<file path="src/rtl/fetch_mem_unit.sv">
// Program counter, instruction fetch and data-memory access unit for the multicycle core.
// Runs one command at a time and waits on mem_ready, with an optional watchdog that aborts stuck accesses.
module fetch_mem_unit #(
    parameter int unsigned DATA_W     = 16,
    parameter int unsigned ADDR_W     = 9,
    parameter int unsigned RESET_PC   = 0,
    parameter int unsigned WAIT_LIMIT = 15
) (
    input  logic              clk,
    input  logic              reset,
    input  logic              cmd_valid,
    input  logic [2:0]        cmd,
    output logic              cmd_ready,
    input  logic [7:0]        branch_off,
    input  logic [ADDR_W-1:0] jump_target,
    input  logic [ADDR_W-1:0] data_addr_in,
    input  logic [DATA_W-1:0] store_data,
    output logic [1:0]        mem_cmd,
    output logic [ADDR_W-1:0] mem_addr,
    output logic [DATA_W-1:0] mem_wdata,
    input  logic [DATA_W-1:0] mem_rdata,
    input  logic              mem_ready,
    output logic [ADDR_W-1:0] pc,
    output logic [DATA_W-1:0] ir,
    output logic [DATA_W-1:0] load_data,
    output logic              done,
    output logic              busy,
    output logic              halt,
    output logic              err
);

    localparam int unsigned WCNT_W = (WAIT_LIMIT < 2) ? 1 : $clog2(WAIT_LIMIT + 1);

    localparam logic [2:0] CMD_NOP    = 3'b000;
    localparam logic [2:0] CMD_FETCH  = 3'b001;
    localparam logic [2:0] CMD_LOAD   = 3'b010;
    localparam logic [2:0] CMD_STORE  = 3'b011;
    localparam logic [2:0] CMD_PC_INC = 3'b100;
    localparam logic [2:0] CMD_BRANCH = 3'b101;
    localparam logic [2:0] CMD_JUMP   = 3'b110;
    localparam logic [2:0] CMD_HALT   = 3'b111;

    localparam logic [1:0] MEM_NONE  = 2'b00;
    localparam logic [1:0] MEM_READ  = 2'b01;
    localparam logic [1:0] MEM_WRITE = 2'b10;

    typedef enum logic [2:0] {
        S_IDLE  = 3'd0,
        S_FETCH = 3'd1,
        S_LOAD  = 3'd2,
        S_STORE = 3'd3,
        S_HALT  = 3'd4,
        S_ERR   = 3'd5
    } state_e;

    state_e              state_q;
    logic [ADDR_W-1:0]   pc_q;
    logic [ADDR_W-1:0]   pc_d;
    logic [ADDR_W-1:0]   daddr_q;
    logic [DATA_W-1:0]   ir_q;
    logic [DATA_W-1:0]   load_q;
    logic [DATA_W-1:0]   wdata_q;
    logic                done_q;
    logic [WCNT_W-1:0]   wait_q;

    // Next PC for the PC-update commands; the offset is sign-extended to the PC width.
    always_comb begin
        pc_d = pc_q;
        case (cmd)
            CMD_PC_INC: pc_d = pc_q + ADDR_W'(1);
            CMD_BRANCH: pc_d = pc_q + ADDR_W'(1) + ADDR_W'($signed(branch_off));
            CMD_JUMP:   pc_d = jump_target;
            default:    pc_d = pc_q;
        endcase
    end

    // Control FSM with all architectural registers.
    always_ff @(posedge clk) begin
        if (reset) begin
            state_q <= S_IDLE;
            pc_q    <= ADDR_W'(RESET_PC);
            daddr_q <= '0;
            ir_q    <= '0;
            load_q  <= '0;
            wdata_q <= '0;
            done_q  <= 1'b0;
            wait_q  <= '0;
        end else begin
            done_q <= 1'b0;
            case (state_q)
                S_IDLE: begin
                    if (cmd_valid) begin
                        case (cmd)
                            CMD_FETCH: state_q <= S_FETCH;
                            CMD_LOAD: begin
                                daddr_q <= data_addr_in;
                                state_q <= S_LOAD;
                            end
                            CMD_STORE: begin
                                daddr_q <= data_addr_in;
                                wdata_q <= store_data;
                                state_q <= S_STORE;
                            end
                            CMD_PC_INC, CMD_BRANCH, CMD_JUMP: begin
                                pc_q   <= pc_d;
                                done_q <= 1'b1;
                            end
                            CMD_NOP:  done_q  <= 1'b1;
                            CMD_HALT: state_q <= S_HALT;
                            default:  state_q <= S_IDLE;
                        endcase
                    end
                end
                S_FETCH, S_LOAD, S_STORE: begin
                    // Completion takes priority over the watchdog on the same edge.
                    if (mem_ready) begin
                        if (state_q == S_FETCH) begin
                            ir_q <= mem_rdata;
                        end else if (state_q == S_LOAD) begin
                            load_q <= mem_rdata;
                        end
                        state_q <= S_IDLE;
                        done_q  <= 1'b1;
                        wait_q  <= '0;
                    end else if ((WAIT_LIMIT != 0) && (wait_q == WCNT_W'(WAIT_LIMIT))) begin
                        state_q <= S_ERR;
                        wait_q  <= '0;
                    end else if (wait_q != {WCNT_W{1'b1}}) begin
                        wait_q <= wait_q + WCNT_W'(1);
                    end
                end
                S_HALT:  state_q <= S_HALT;
                S_ERR:   state_q <= S_ERR;
                default: state_q <= S_IDLE;
            endcase
        end
    end

    // Memory bus and status decode purely from the registered state.
    always_comb begin
        mem_cmd  = MEM_NONE;
        mem_addr = pc_q;
        busy     = 1'b0;
        case (state_q)
            S_FETCH: begin
                mem_cmd = MEM_READ;
                busy    = 1'b1;
            end
            S_LOAD: begin
                mem_cmd  = MEM_READ;
                mem_addr = daddr_q;
                busy     = 1'b1;
            end
            S_STORE: begin
                mem_cmd  = MEM_WRITE;
                mem_addr = daddr_q;
                busy     = 1'b1;
            end
            default: begin
                mem_cmd  = MEM_NONE;
                mem_addr = pc_q;
                busy     = 1'b0;
            end
        endcase
    end

    assign cmd_ready = (state_q == S_IDLE);
    assign halt      = (state_q == S_HALT);
    assign err       = (state_q == S_ERR);
    assign mem_wdata = wdata_q;
    assign pc        = pc_q;
    assign ir        = ir_q;
    assign load_data = load_q;
    assign done      = done_q;

endmodule
</file>
<file path="config.mk">
export PLATFORM = ihp-sg13g2
export DESIGN_NAME = fetch_mem_unit
export DESIGN_NICKNAME = d
export VERILOG_FILES = /design/src/rtl/fetch_mem_unit.sv
export SDC_FILE = /design/constraint.sdc
export NUM_CORES = 1
export LEC_CHECK = 0
export CAP_MARGIN = 10
export CORE_MARGIN = 35
export CORE_UTILIZATION = 50
export CTS_CLUSTER_DIAMETER = 150
export DETAILED_ROUTE_END_ITERATION = 8
export DONT_BUFFER_PORTS = 1
export GPL_ROUTABILITY_DRIVEN = 0
export PLACE_DENSITY = 0.69
export SETUP_SLACK_MARGIN = 0.2
export SYNTH_ARGS = -nofsm -noshare
export SYNTH_HDL_FRONTEND = slang
export SYNTH_SLANG_ARGS = --single-unit
</file>
<file path="constraint.sdc">
create_clock -name clk -period 1.8 [get_ports clk]
set_input_delay 0.18 -clock clk [delete_from_list [all_inputs] [get_ports clk]]
set_output_delay 0.18 -clock clk [all_outputs]
set_load 0.05 [all_outputs]
</file>
==> flow_metrics.env, run 1 <==
export IMPL_hold_depth=1
export IMPL_hp_start="reset"
export IMPL_p_leak_nw=380
export IMPL_skew_ps=3.88
export IMPL_fin_crit_ps=1590
export IMPL_use_metal2_pct=18.4
export IMPL_grtUsagemetal3_pct=10.8
export IMPL_start_util_pct=52.2
export IMPL_place_hpwl_um=16200
export IMPL_p_sw_w=0.00101
export IMPL_grt_overflow=0
export IMPL_setup_worst_path_class="reg -> reg"
export IMPL_p_total_w=0.00431
export IMPL_synthToLayoutAreaGrowth_pct=26.3
export IMPL_fin_util_pct=65.9
export IMPL_clockPowerShare_pct=26.3
export IMPL_die_w_um=196
export IMPL_synth_cells=546
export IMPL_wl_per_cell_um=29.2
export IMPL_grt_pass1_vias=4209
export IMPL_taps=0
export IMPL_p_comb_share_pct=15.6
export IMPL_holdWs_ps=-92.6
export IMPL_post_dp_cell_area_um2=8340
export IMPL_p_int_w=0.00331
export IMPL_root_buffer="buf_4"
export IMPL_diodes=0
export IMPL_yosysWarningCount=1
export IMPL_grt_usage_pct=7.14
export IMPL_dieArea_um2=38400
export IMPL_final_hold_viol_count=38
export IMPL_drtAntennaViolNets=0
export IMPL_hold_class="in -> reg"
export IMPL_tightest_slew_ps=552
export IMPL_rsz0062_at_grt="true"
export IMPL_ff2ff_path_depth=9
export IMPL_antenna_found_initial=0
export IMPL_seq_area_frac_synth_pct=45.7
export IMPL_drtIter0Drc=294
export IMPL_nets=782
export IMPL_totalNegativeSetupSlack_ps=0
export IMPL_rrSetupSlack_ps=210
export IMPL_drive_gt1_share_pct=7.63
export IMPL_reg2reg_from="pc[2]"
export IMPL_r2r_end="pc[7]"
export IMPL_maxCapViolCount=0
export IMPL_clock_latency_ps=330
export IMPL_path_clk_slew_ps=30
export IMPL_arrival_ps=1810
export IMPL_slew_violations=0
export IMPL_worst_slack_ps=208
export IMPL_seqPwrFrac_pct=58.1
export IMPL_cp_max_fo=7
export IMPL_cp_num_buf_inv=2
export IMPL_slowest_stage="dfrbpq_2"
export IMPL_synth_seq_cells=74
export IMPL_switching_share_pct=23.4
export IMPL_post_place_ws_ps=169
export IMPL_violations="negative hold slack, max-fanout violations"
export IMPL_syn_area_per_cell_um2=14.5
export IMPL_end_kind="register"
export IMPL_coreArea_um2=15200
export IMPL_cts_tree="built"
export IMPL_fanout_violations=1
export IMPL_syn_area_um2=7940
export IMPL_startpoint_type="register"
export IMPL_path_common_cell="and3_2"
export IMPL_ir_worst_vdd_mv=5.65
export IMPL_relSlewSlack_pct=78.0
export IMPL_ioPinCount=138
export IMPL_die_height_um=196
export IMPL_htreeDepth=4
export IMPL_crit_required_ps=2010
export IMPL_status="complete, but fails checks"
export IMPL_drc_errors=0
export IMPL_via_count=4291
export IMPL_crit_chain="and3_2 > nor4_2 > a21o_2 > buf_1 > buf_2 > nand4_1 > and3_2 > or4_1 > nand3_1"
export IMPL_grt_max_degree=74
export IMPL_clock_path_buffers=2
export IMPL_totalWireLength_um=21100
export IMPL_via_per_inst=5.95
export IMPL_rows=32
export IMPL_finalInstanceArea_um2=10000
export IMPL_max_freq_mhz=628
export IMPL_drt_first_pass_iters=4
export IMPL_grt_busiest_layer="Metal2"
export IMPL_use_metal4_pct=0.134
export IMPL_cpLargestDelayFamily="simple AND/OR/NAND/NOR gates"
export IMPL_pwr_density_cell_nw_per_um2=430
export IMPL_io_buffers=0
export IMPL_cp_slowest_stage_delay_ps=280
export IMPL_fin_crit_sh_pct=88.5
export IMPL_setup_viol=0
export IMPL_cts_sinks=74
export IMPL_ys_types=38
export IMPL_min_to="daddr_q[4]"
export IMPL_grt_pass1_wl_um=31100
export IMPL_cts_made_buffers=17
timing repair:
action | 4_1_cts | 5_1_grt
hold buffers | 57 | 9
setup buffers | 5 | 9
pin swaps | 5 | 15
resized for setup | 13 | 14
setup endpoints to repair | 10 | 20
hold endpoints to repair | 69 | 43
placed cells by master, fill, tap and decap left out, types with 3 or more instances in the layout:
master,instances
nor3_1,12
dlygate4sd3_1,66
xor2_1,4
a221oi_1,7
buf_1,45
and3_1,5
mux2_1,3
a22oi_1,11
nand2_1,135
buf_2,12
xnor2_1,15
o21ai_1,30
or2_1,3
nor2b_1,7
dfrbpq_1,72
nor2_2,4
nand3_1,14
nand3b_1,5
buf_8,17
nand4_1,8
nand2b_1,3
tiehi,74
a21oi_1,85
a21o_2,3
inv_1,22
and2_1,6
nor2_1,27
metal layers:
layer / wire [um] / vias up
Metal2: 11500 / 2010
Metal5: 0 / -
Metal4: 627 / 0
Metal3: 8970 / 106
Metal1: - / 2175
worst max path at each step:
stage	slack, ps	cells past startpoint	startpoint	endpoint
detailed placement	170	8	pc[2]	pc[8]
global route	130	7	pc[2]	pc[8]
floorplan	220	9	pc[1]	pc[8]
global placement	230	8	pc[2]	pc[8]
CTS	210	8	pc[2]	pc[8]
finish	210	9	pc[2]	pc[7]
cell usage after synthesis:
library cell  instances  area (um2)
nand2_1             136         987
a21oi_1              85         771
dfrbpq_1             74        3630
buf_1                33         240
nor2_1               30         218
o21ai_1              30         272
inv_1                17        92.5
xnor2_1              15         218
nand3_1              14         127
nor3_1               12         109
a22oi_1              11         119
nand4_1               8        87.1
a221oi_1              7         102
and2_1                7        63.5
nor2b_1               7        63.5
buf_2                 6        54.4
and3_1                5        63.5
mux2_1                5        90.7
nand3b_1              5        63.5
a21o_1                4        50.8
nand2b_1              4        36.3
xor2_1                4        58.1
buf_4                 3        43.5
buf_8                 3        70.8
or2_1                 3        27.2
and3_2                2        25.4
nor3_2                2        32.7
nor4_1                2        21.8
nor4_2                2        43.5
or4_1                 2        29.0
a21o_2                1        14.5
a21oi_2               1        14.5
and4_1                1        14.5
buf_16                1        45.4
nand2_2               1        10.9
nor2_2                1        10.9
or3_1                 1        12.7
tiehi                 1        7.26
final cells by class:
cell class / count / area (um2)
clock buffers: 17 / 392
clock inverters: 6 / 32.7
fillers: 773 / 5190
inverters: 17 / 94.3
multi-input cells: 408 / 3790
flip-flops and latches: 74 / 3630
tie cells: 74 / 537
repair buffers: 125 / 1550
metrics by stage:
step,instances,hold WS (ps)
floorplan,619,278
global placement,618,274
detailed placement,618,280
CTS,703,-74.7
global route,721,-71.1
finish,721,-92.6
registers in the layout, indices dropped and copies added (netlist names):
name and flops:
done 1, load_data 16, state_q 3, wait_q 4, mem_wdata 16, ir 16, pc 9, daddr_q 9
power by group through the flow:
stage	clock [W]	combinational, W	sequential, W
after detailed placement	0	0.000532	0.00253
after CTS	0.00116	0.000646	0.00251
after global routing	0.00123	0.000729	0.00252
after floorplan	0	0.000461	0.00251
after global placement	0	0.000523	0.00253
final	0.00113	0.000673	0.00251
kinds of logic (layout without fill, tap and decap cells):
| family | Yosys count | after routing | share of synthesized area (%) |
|---|---|---|---|
| compound gates | 139 | 139 | 16.9 |
| mux | 5 | 5 | 1.14 |
| buf+inv | 63 | 165 | 6.88 |
| other cells | 1 | 74 | 0.0915 |
| simple gates | 245 | 245 | 25.8 |
| xor+xnor | 19 | 19 | 3.48 |
| flops | 74 | 74 | 45.7 |
worst register-to-register path, stage delays in order (launching register included):
cell and delay, ps:
dfrbpq_2 280, and3_2 140, nor4_2 210, a21o_2 170
buf_1 70, buf_2 90, nand4_1 130, and3_2 150
or4_1 180, nand3_1 40
(Power assumes the default switching activity.)
==> run 2, diff against run 1 <==
--- a/config.mk
+++ b/config.mk
@@ -12,7 +12,7 @@
 export DETAILED_ROUTE_END_ITERATION = 8
 export DONT_BUFFER_PORTS = 1
 export GPL_ROUTABILITY_DRIVEN = 0
-export PLACE_DENSITY = 0.69
+export PLACE_DENSITY = 0.67
 export SETUP_SLACK_MARGIN = 0.2
 export SYNTH_ARGS = -nofsm -noshare
 export SYNTH_HDL_FRONTEND = slang
==> flow_metrics.env, run 2 (synthesized netlist as in run 1, its figures left out) <==
export IMPL_diodes=0
export IMPL_start_util_pct=52.2
export IMPL_fin_crit_sh_pct=88.3
export IMPL_max_freq_mhz=629
export IMPL_post_dp_cell_area_um2=8360
export IMPL_status="complete, but fails checks"
export IMPL_drtAntennaViolNets=0
export IMPL_min_to="daddr_q[2]"
export IMPL_stdcell_count=718
export IMPL_wl_metal3_um=9220
export IMPL_place_hpwl_um=16200
export IMPL_nets=779
export IMPL_worst_slack_ps=210
export IMPL_cp_slowest_stage_delay_ps=280
export IMPL_coreArea_um2=15200
export IMPL_path_clk_slew_ps=30
export IMPL_holdWs_ps=-87.1
export IMPL_cp_max_fo=8
export IMPL_wl_per_cell_um=30.2
export IMPL_slew_violations=0
export IMPL_finalInstanceArea_um2=9960
export IMPL_crit_chain="and3_2 > nor4_2 > a21o_2 > buf_1 > nand4_1 > and3_2 > or4_1 > nand3_1"
export IMPL_end_kind="register"
export IMPL_taps=0
export IMPL_grt_usage_pct=7.14
export IMPL_io_buffers=0
export IMPL_antenna_found_initial=0
export IMPL_maxCapViolCount=0
export IMPL_cts_tree="built"
export IMPL_grt_overflow=0
export IMPL_final_hold_viol_count=34
export IMPL_drtIter0Drc=289
export IMPL_cts_made_buffers=17
export IMPL_relSlewSlack_pct=79.7
export IMPL_grt_max_degree=74
export IMPL_drt_first_pass_iters=5
export IMPL_htreeDepth=4
export IMPL_pwr_density_cell_nw_per_um2=432
export IMPL_routed_top_layer="Metal5"
export IMPL_grt_pass1_vias=4115
export IMPL_slowest_stage="dfrbpq_2"
export IMPL_die_w_um=196
export IMPL_drc_errors=0
export IMPL_ir_worst_vdd_mv=5.12
export IMPL_r2r_end="pc[7]"
export IMPL_fanout_violations=1
export IMPL_totalNegativeSetupSlack_ps=0
export IMPL_path_common_cell="and3_2"
export IMPL_hp_start="reset"
export IMPL_p_leak_nw=386
export IMPL_rows=32
export IMPL_clock_latency_ps=330
export IMPL_fin_crit_ps=1590
export IMPL_rrSetupSlack_ps=210
export IMPL_setup_worst_path_class="reg -> reg"
export IMPL_clock_path_buffers=2
export IMPL_cts_sinks=74
export IMPL_crit_required_ps=2020
export IMPL_dp_cells=620
export IMPL_grt_pass1_wl_um=30900
export IMPL_violations="negative hold slack, max-fanout violations"
export IMPL_skew_ps=8.75
export IMPL_hold_depth=1
export IMPL_ff2ff_path_depth=8
export IMPL_crit_start="pc[2]"
export IMPL_wl_metal4_um=708
export IMPL_via_count=4321
export IMPL_reg2reg_from="pc[2]"
export IMPL_setup_viol=0
export IMPL_routedLengthmetal2_um=11700
export IMPL_tightest_slew_ps=509
export IMPL_post_place_ws_ps=140
export IMPL_drive_gt1_share_pct=7.94
export IMPL_die_height_um=196
export IMPL_synthToLayoutAreaGrowth_pct=25.5
export IMPL_ioPinCount=138
export IMPL_via_per_inst=6.02
export IMPL_root_buffer="buf_4"
export IMPL_final_cell_mix="136 x nand2_1, 85 x a21oi_1, 74 x tiehi, 72 x dfrbpq_1, 60 x dlygate4sd3_1"
export IMPL_startpoint_type="register"
export IMPL_layout_commonest_cell="nand2_1"
export IMPL_rsz0062_at_grt="true"
export IMPL_totalWireLength_um=21700
export IMPL_dieArea_um2=38400
export IMPL_arrival_ps=1810
export IMPL_hold_class="in -> reg"
[run 2: how the worst max path moves through the flow]
stage                        to  slack (ps)  depth (start not counted)
after global placement    pc[8]         230                          7
after CTS                 pc[8]         200                          7
after floorplan           pc[8]         220                          9
after detailed placement  pc[8]         140                          7
final                     pc[7]         210                          8
after global routing      pc[8]         140                          7
[run 2: cell type report]
cell class | count | area [um2]
clock buffers | 17 | 392
multi-input cells | 408 | 3780
clock inverters | 6 | 32.7
flip-flops and latches | 74 | 3630
repair buffers | 122 | 1490
tie cells | 74 | 537
inverters | 17 | 94.3
fillers | 775 | 5250
[run 2: routing by layer]
metal	vias up	GRT usage [%]
Metal2	1989	18.2
Metal3	160	10.9
Metal1	2168	-
Metal5	-	0
Metal4	4	0.134
[run 2: timing repair]
item	in CTS	in global routing
setup buffers	0	15
endpoints found under the setup margin	10	45
hold buffers	53	7
endpoints found under the hold margin	69	34
resized for setup	10	17
pin swaps	3	13
[run 2: through the flow]
step | hold slack [ps] | power, W | util [%]
finish | -87.1 | 0.00430 | 65.5
global route | -62.1 | 0.00445 | 65.5
CTS | -67.0 | 0.00428 | 63.6
detailed placement | 278 | 0.00307 | 55.0
global placement | 276 | 0.00306 | 55.0
floorplan | 278 | 0.00297 | -
[run 2: power breakdown]
part           internal (W)  total [W]  switching (W)
clock              0.000679    0.00113       0.000452
sequential          0.00235    0.00251       0.000156
combinational      0.000265   0.000665       0.000400
total               0.00329    0.00430        0.00101
[run 2: critical path, delay by kind of cell, from the launching register on]
family          cells  cell delay [ps]
compound gates      1              210
buf+inv             1               90
flops               1              280
simple gates        6              910
==> run 3, diff against run 2 <==
--- a/config.mk
+++ b/config.mk
@@ -12,6 +12,7 @@
 export DETAILED_ROUTE_END_ITERATION = 8
 export DONT_BUFFER_PORTS = 1
 export GPL_ROUTABILITY_DRIVEN = 0
+export HOLD_SLACK_MARGIN = 0.05
 export PLACE_DENSITY = 0.67
 export SETUP_SLACK_MARGIN = 0.2
 export SYNTH_ARGS = -nofsm -noshare
==> flow_metrics.env, run 3 (synthesized netlist as in run 1, its figures left out) <==
export IMPL_ioPinCount=138
export IMPL_nets=781
export IMPL_drive_gt1_share_pct=7.92
export IMPL_r2r_end="pc[7]"
export IMPL_setup_viol=0
export IMPL_skew_ps=8.82
export IMPL_end_kind="register"
export IMPL_ff2ff_path_depth=8
export IMPL_cts_sinks=74
export IMPL_drtIter0Drc=311
export IMPL_fin_crit_sh_pct=87.9
export IMPL_seqPwrFrac_pct=58.2
export IMPL_via_per_inst=6.03
export IMPL_final_hold_viol_count=33
export IMPL_hold_depth=1
export IMPL_cp_max_fo=8
export IMPL_p_sw_w=0.00101
export IMPL_max_freq_mhz=632
export IMPL_path_clk_slew_ps=30
export IMPL_wl_per_cell_um=30.1
export IMPL_clockPowerShare_pct=26.3
export IMPL_diodes=0
export IMPL_hold_class="in -> reg"
export IMPL_drt_first_pass_iters=5
export IMPL_p_int_w=0.00330
export IMPL_die_height_um=196
export IMPL_startpoint_type="register"
export IMPL_taps=0
export IMPL_grt_max_degree=74
export IMPL_crit_required_ps=2020
export IMPL_cts_tree="built"
export IMPL_rsz0062_at_grt="true"
export IMPL_via_count=4343
export IMPL_io_buffers=0
export IMPL_slew_violations=0
export IMPL_status="complete, but fails checks"
export IMPL_clock_path_buffers=2
export IMPL_reg2reg_from="pc[2]"
export IMPL_switching_share_pct=23.4
export IMPL_drc_errors=0
export IMPL_fill_cells=773
export IMPL_grt_usage_pct=7.17
export IMPL_hp_start="reset"
export IMPL_final_cell_mix="136 x nand2_1, 85 x a21oi_1, 74 x tiehi, 72 x dfrbpq_1, 62 x dlygate4sd3_1"
export IMPL_clock_latency_ps=330
export IMPL_min_to="daddr_q[2]"
export IMPL_grt_overflow=0
export IMPL_coreArea_um2=15200
export IMPL_p_comb_share_pct=15.5
export IMPL_grt_pass1_vias=4129
export IMPL_fin_crit_ps=1580
export IMPL_tightest_slew_ps=435
export IMPL_totalNegativeSetupSlack_ps=0
export IMPL_post_place_ws_ps=140
export IMPL_cts_made_buffers=17
export IMPL_worst_slack_ps=219
export IMPL_totalWireLength_um=21700
export IMPL_arrival_ps=1800
export IMPL_drtAntennaViolNets=0
export IMPL_setup_worst_path_class="reg -> reg"
export IMPL_place_hpwl_um=16200
export IMPL_root_buffer="buf_4"
export IMPL_ir_worst_vdd_mv=5.12
export IMPL_synthToLayoutAreaGrowth_pct=25.9
export IMPL_antenna_found_initial=0
export IMPL_fanout_violations=1
export IMPL_htreeDepth=4
export IMPL_dieArea_um2=38400
export IMPL_layout_commonest_cell="nand2_1"
export IMPL_rows=32
export IMPL_start_util_pct=52.2
export IMPL_p_leak_nw=384
export IMPL_pwr_density_cell_nw_per_um2=431
export IMPL_relSlewSlack_pct=82.6
export IMPL_violations="negative hold slack, max-fanout violations"
export IMPL_grt_pass1_wl_um=31000
export IMPL_die_w_um=196
export IMPL_rrSetupSlack_ps=220
export IMPL_maxCapViolCount=0
export IMPL_holdWs_ps=-87.2
## run 3: cell types whose count changed in the layout (fill, tap and decap cells not counted), sizes merged
cell	previous run	this run
dlygate4sd3	60	62
## run 3: power by group through the flow
stage	combinational (W)	sequential (W)	clock, W
6_report	0.000668	0.00251	0.00113
5_1_grt	0.000727	0.00252	0.00122
4_1_cts	0.000627	0.00251	0.00116
3_5_place_dp	0.000539	0.00253	0
3_3_place_gp	0.000532	0.00253	0
2_1_floorplan	0.000461	0.00251	0
## run 3: worst max-delay path by stage
stage / start / to / slack [ps] / cells past startpoint
global placement: pc[2] / pc[8] / 230 / 7
finish: pc[2] / pc[7] / 220 / 8
CTS: pc[2] / pc[8] / 200 / 7
floorplan: pc[1] / pc[8] / 220 / 9
global route: pc[2] / pc[8] / 140 / 7
detailed placement: pc[2] / pc[8] / 140 / 7
## run 3: timing repair
item                                   in CTS  in global routing
setup buffers                               0                 15
endpoints found under the hold margin      71                 34
hold buffers                               55                  7
pin swaps                                   3                 13
setup endpoints to repair                  10                 45
resized for setup                          10                 17
## run 3: area by class of cell
| cell class | instances | area, um2 | share of cell area, % |
|---|---|---|---|
| clock inverters | 6 | 32.7 | 0.327 |
| flip-flops and latches | 74 | 3630 | 36.3 |
| clock buffers | 17 | 392 | 3.92 |
| tie cells | 74 | 537 | 5.38 |
| multi-input cells | 408 | 3780 | 37.8 |
| inverters | 17 | 94.3 | 0.944 |
| repair buffers | 124 | 1520 | 15.3 |
## run 3: metal layers
layer	GRT usage [%]	vias to the layer above	wire, um	share of wire, %
Metal5	0	-	96	0.44
Metal4	0.167	10	908	4.2
Metal3	11.0	175	9180	42
Metal2	18.2	1984	11500	53
Metal1	-	2174	-	-
## run 3: metrics by stage
step           std cells  util (%)  instance area (um2)  power [W]  hold WS [ps]
3_3_place_gp         620      55.0                 8360    0.00306           276
6_report             720      65.7                 9990    0.00431         -87.2
4_1_cts              698      63.8                 9710    0.00429         -67.0
3_5_place_dp         620      55.0                 8360    0.00307           278
5_1_grt              720      65.7                 9990    0.00446         -62.1
2_1_floorplan        619         -                 8470    0.00297           278
## run 3: worst max-delay path: stages, from the launching register on
cell	delay [ps]
dfrbpq_2	280
and3_2	150
nor4_2	230
a21o_2	200
buf_1	90
nand4_1	140
and3_2	150
or4_1	190
nand3_1	40
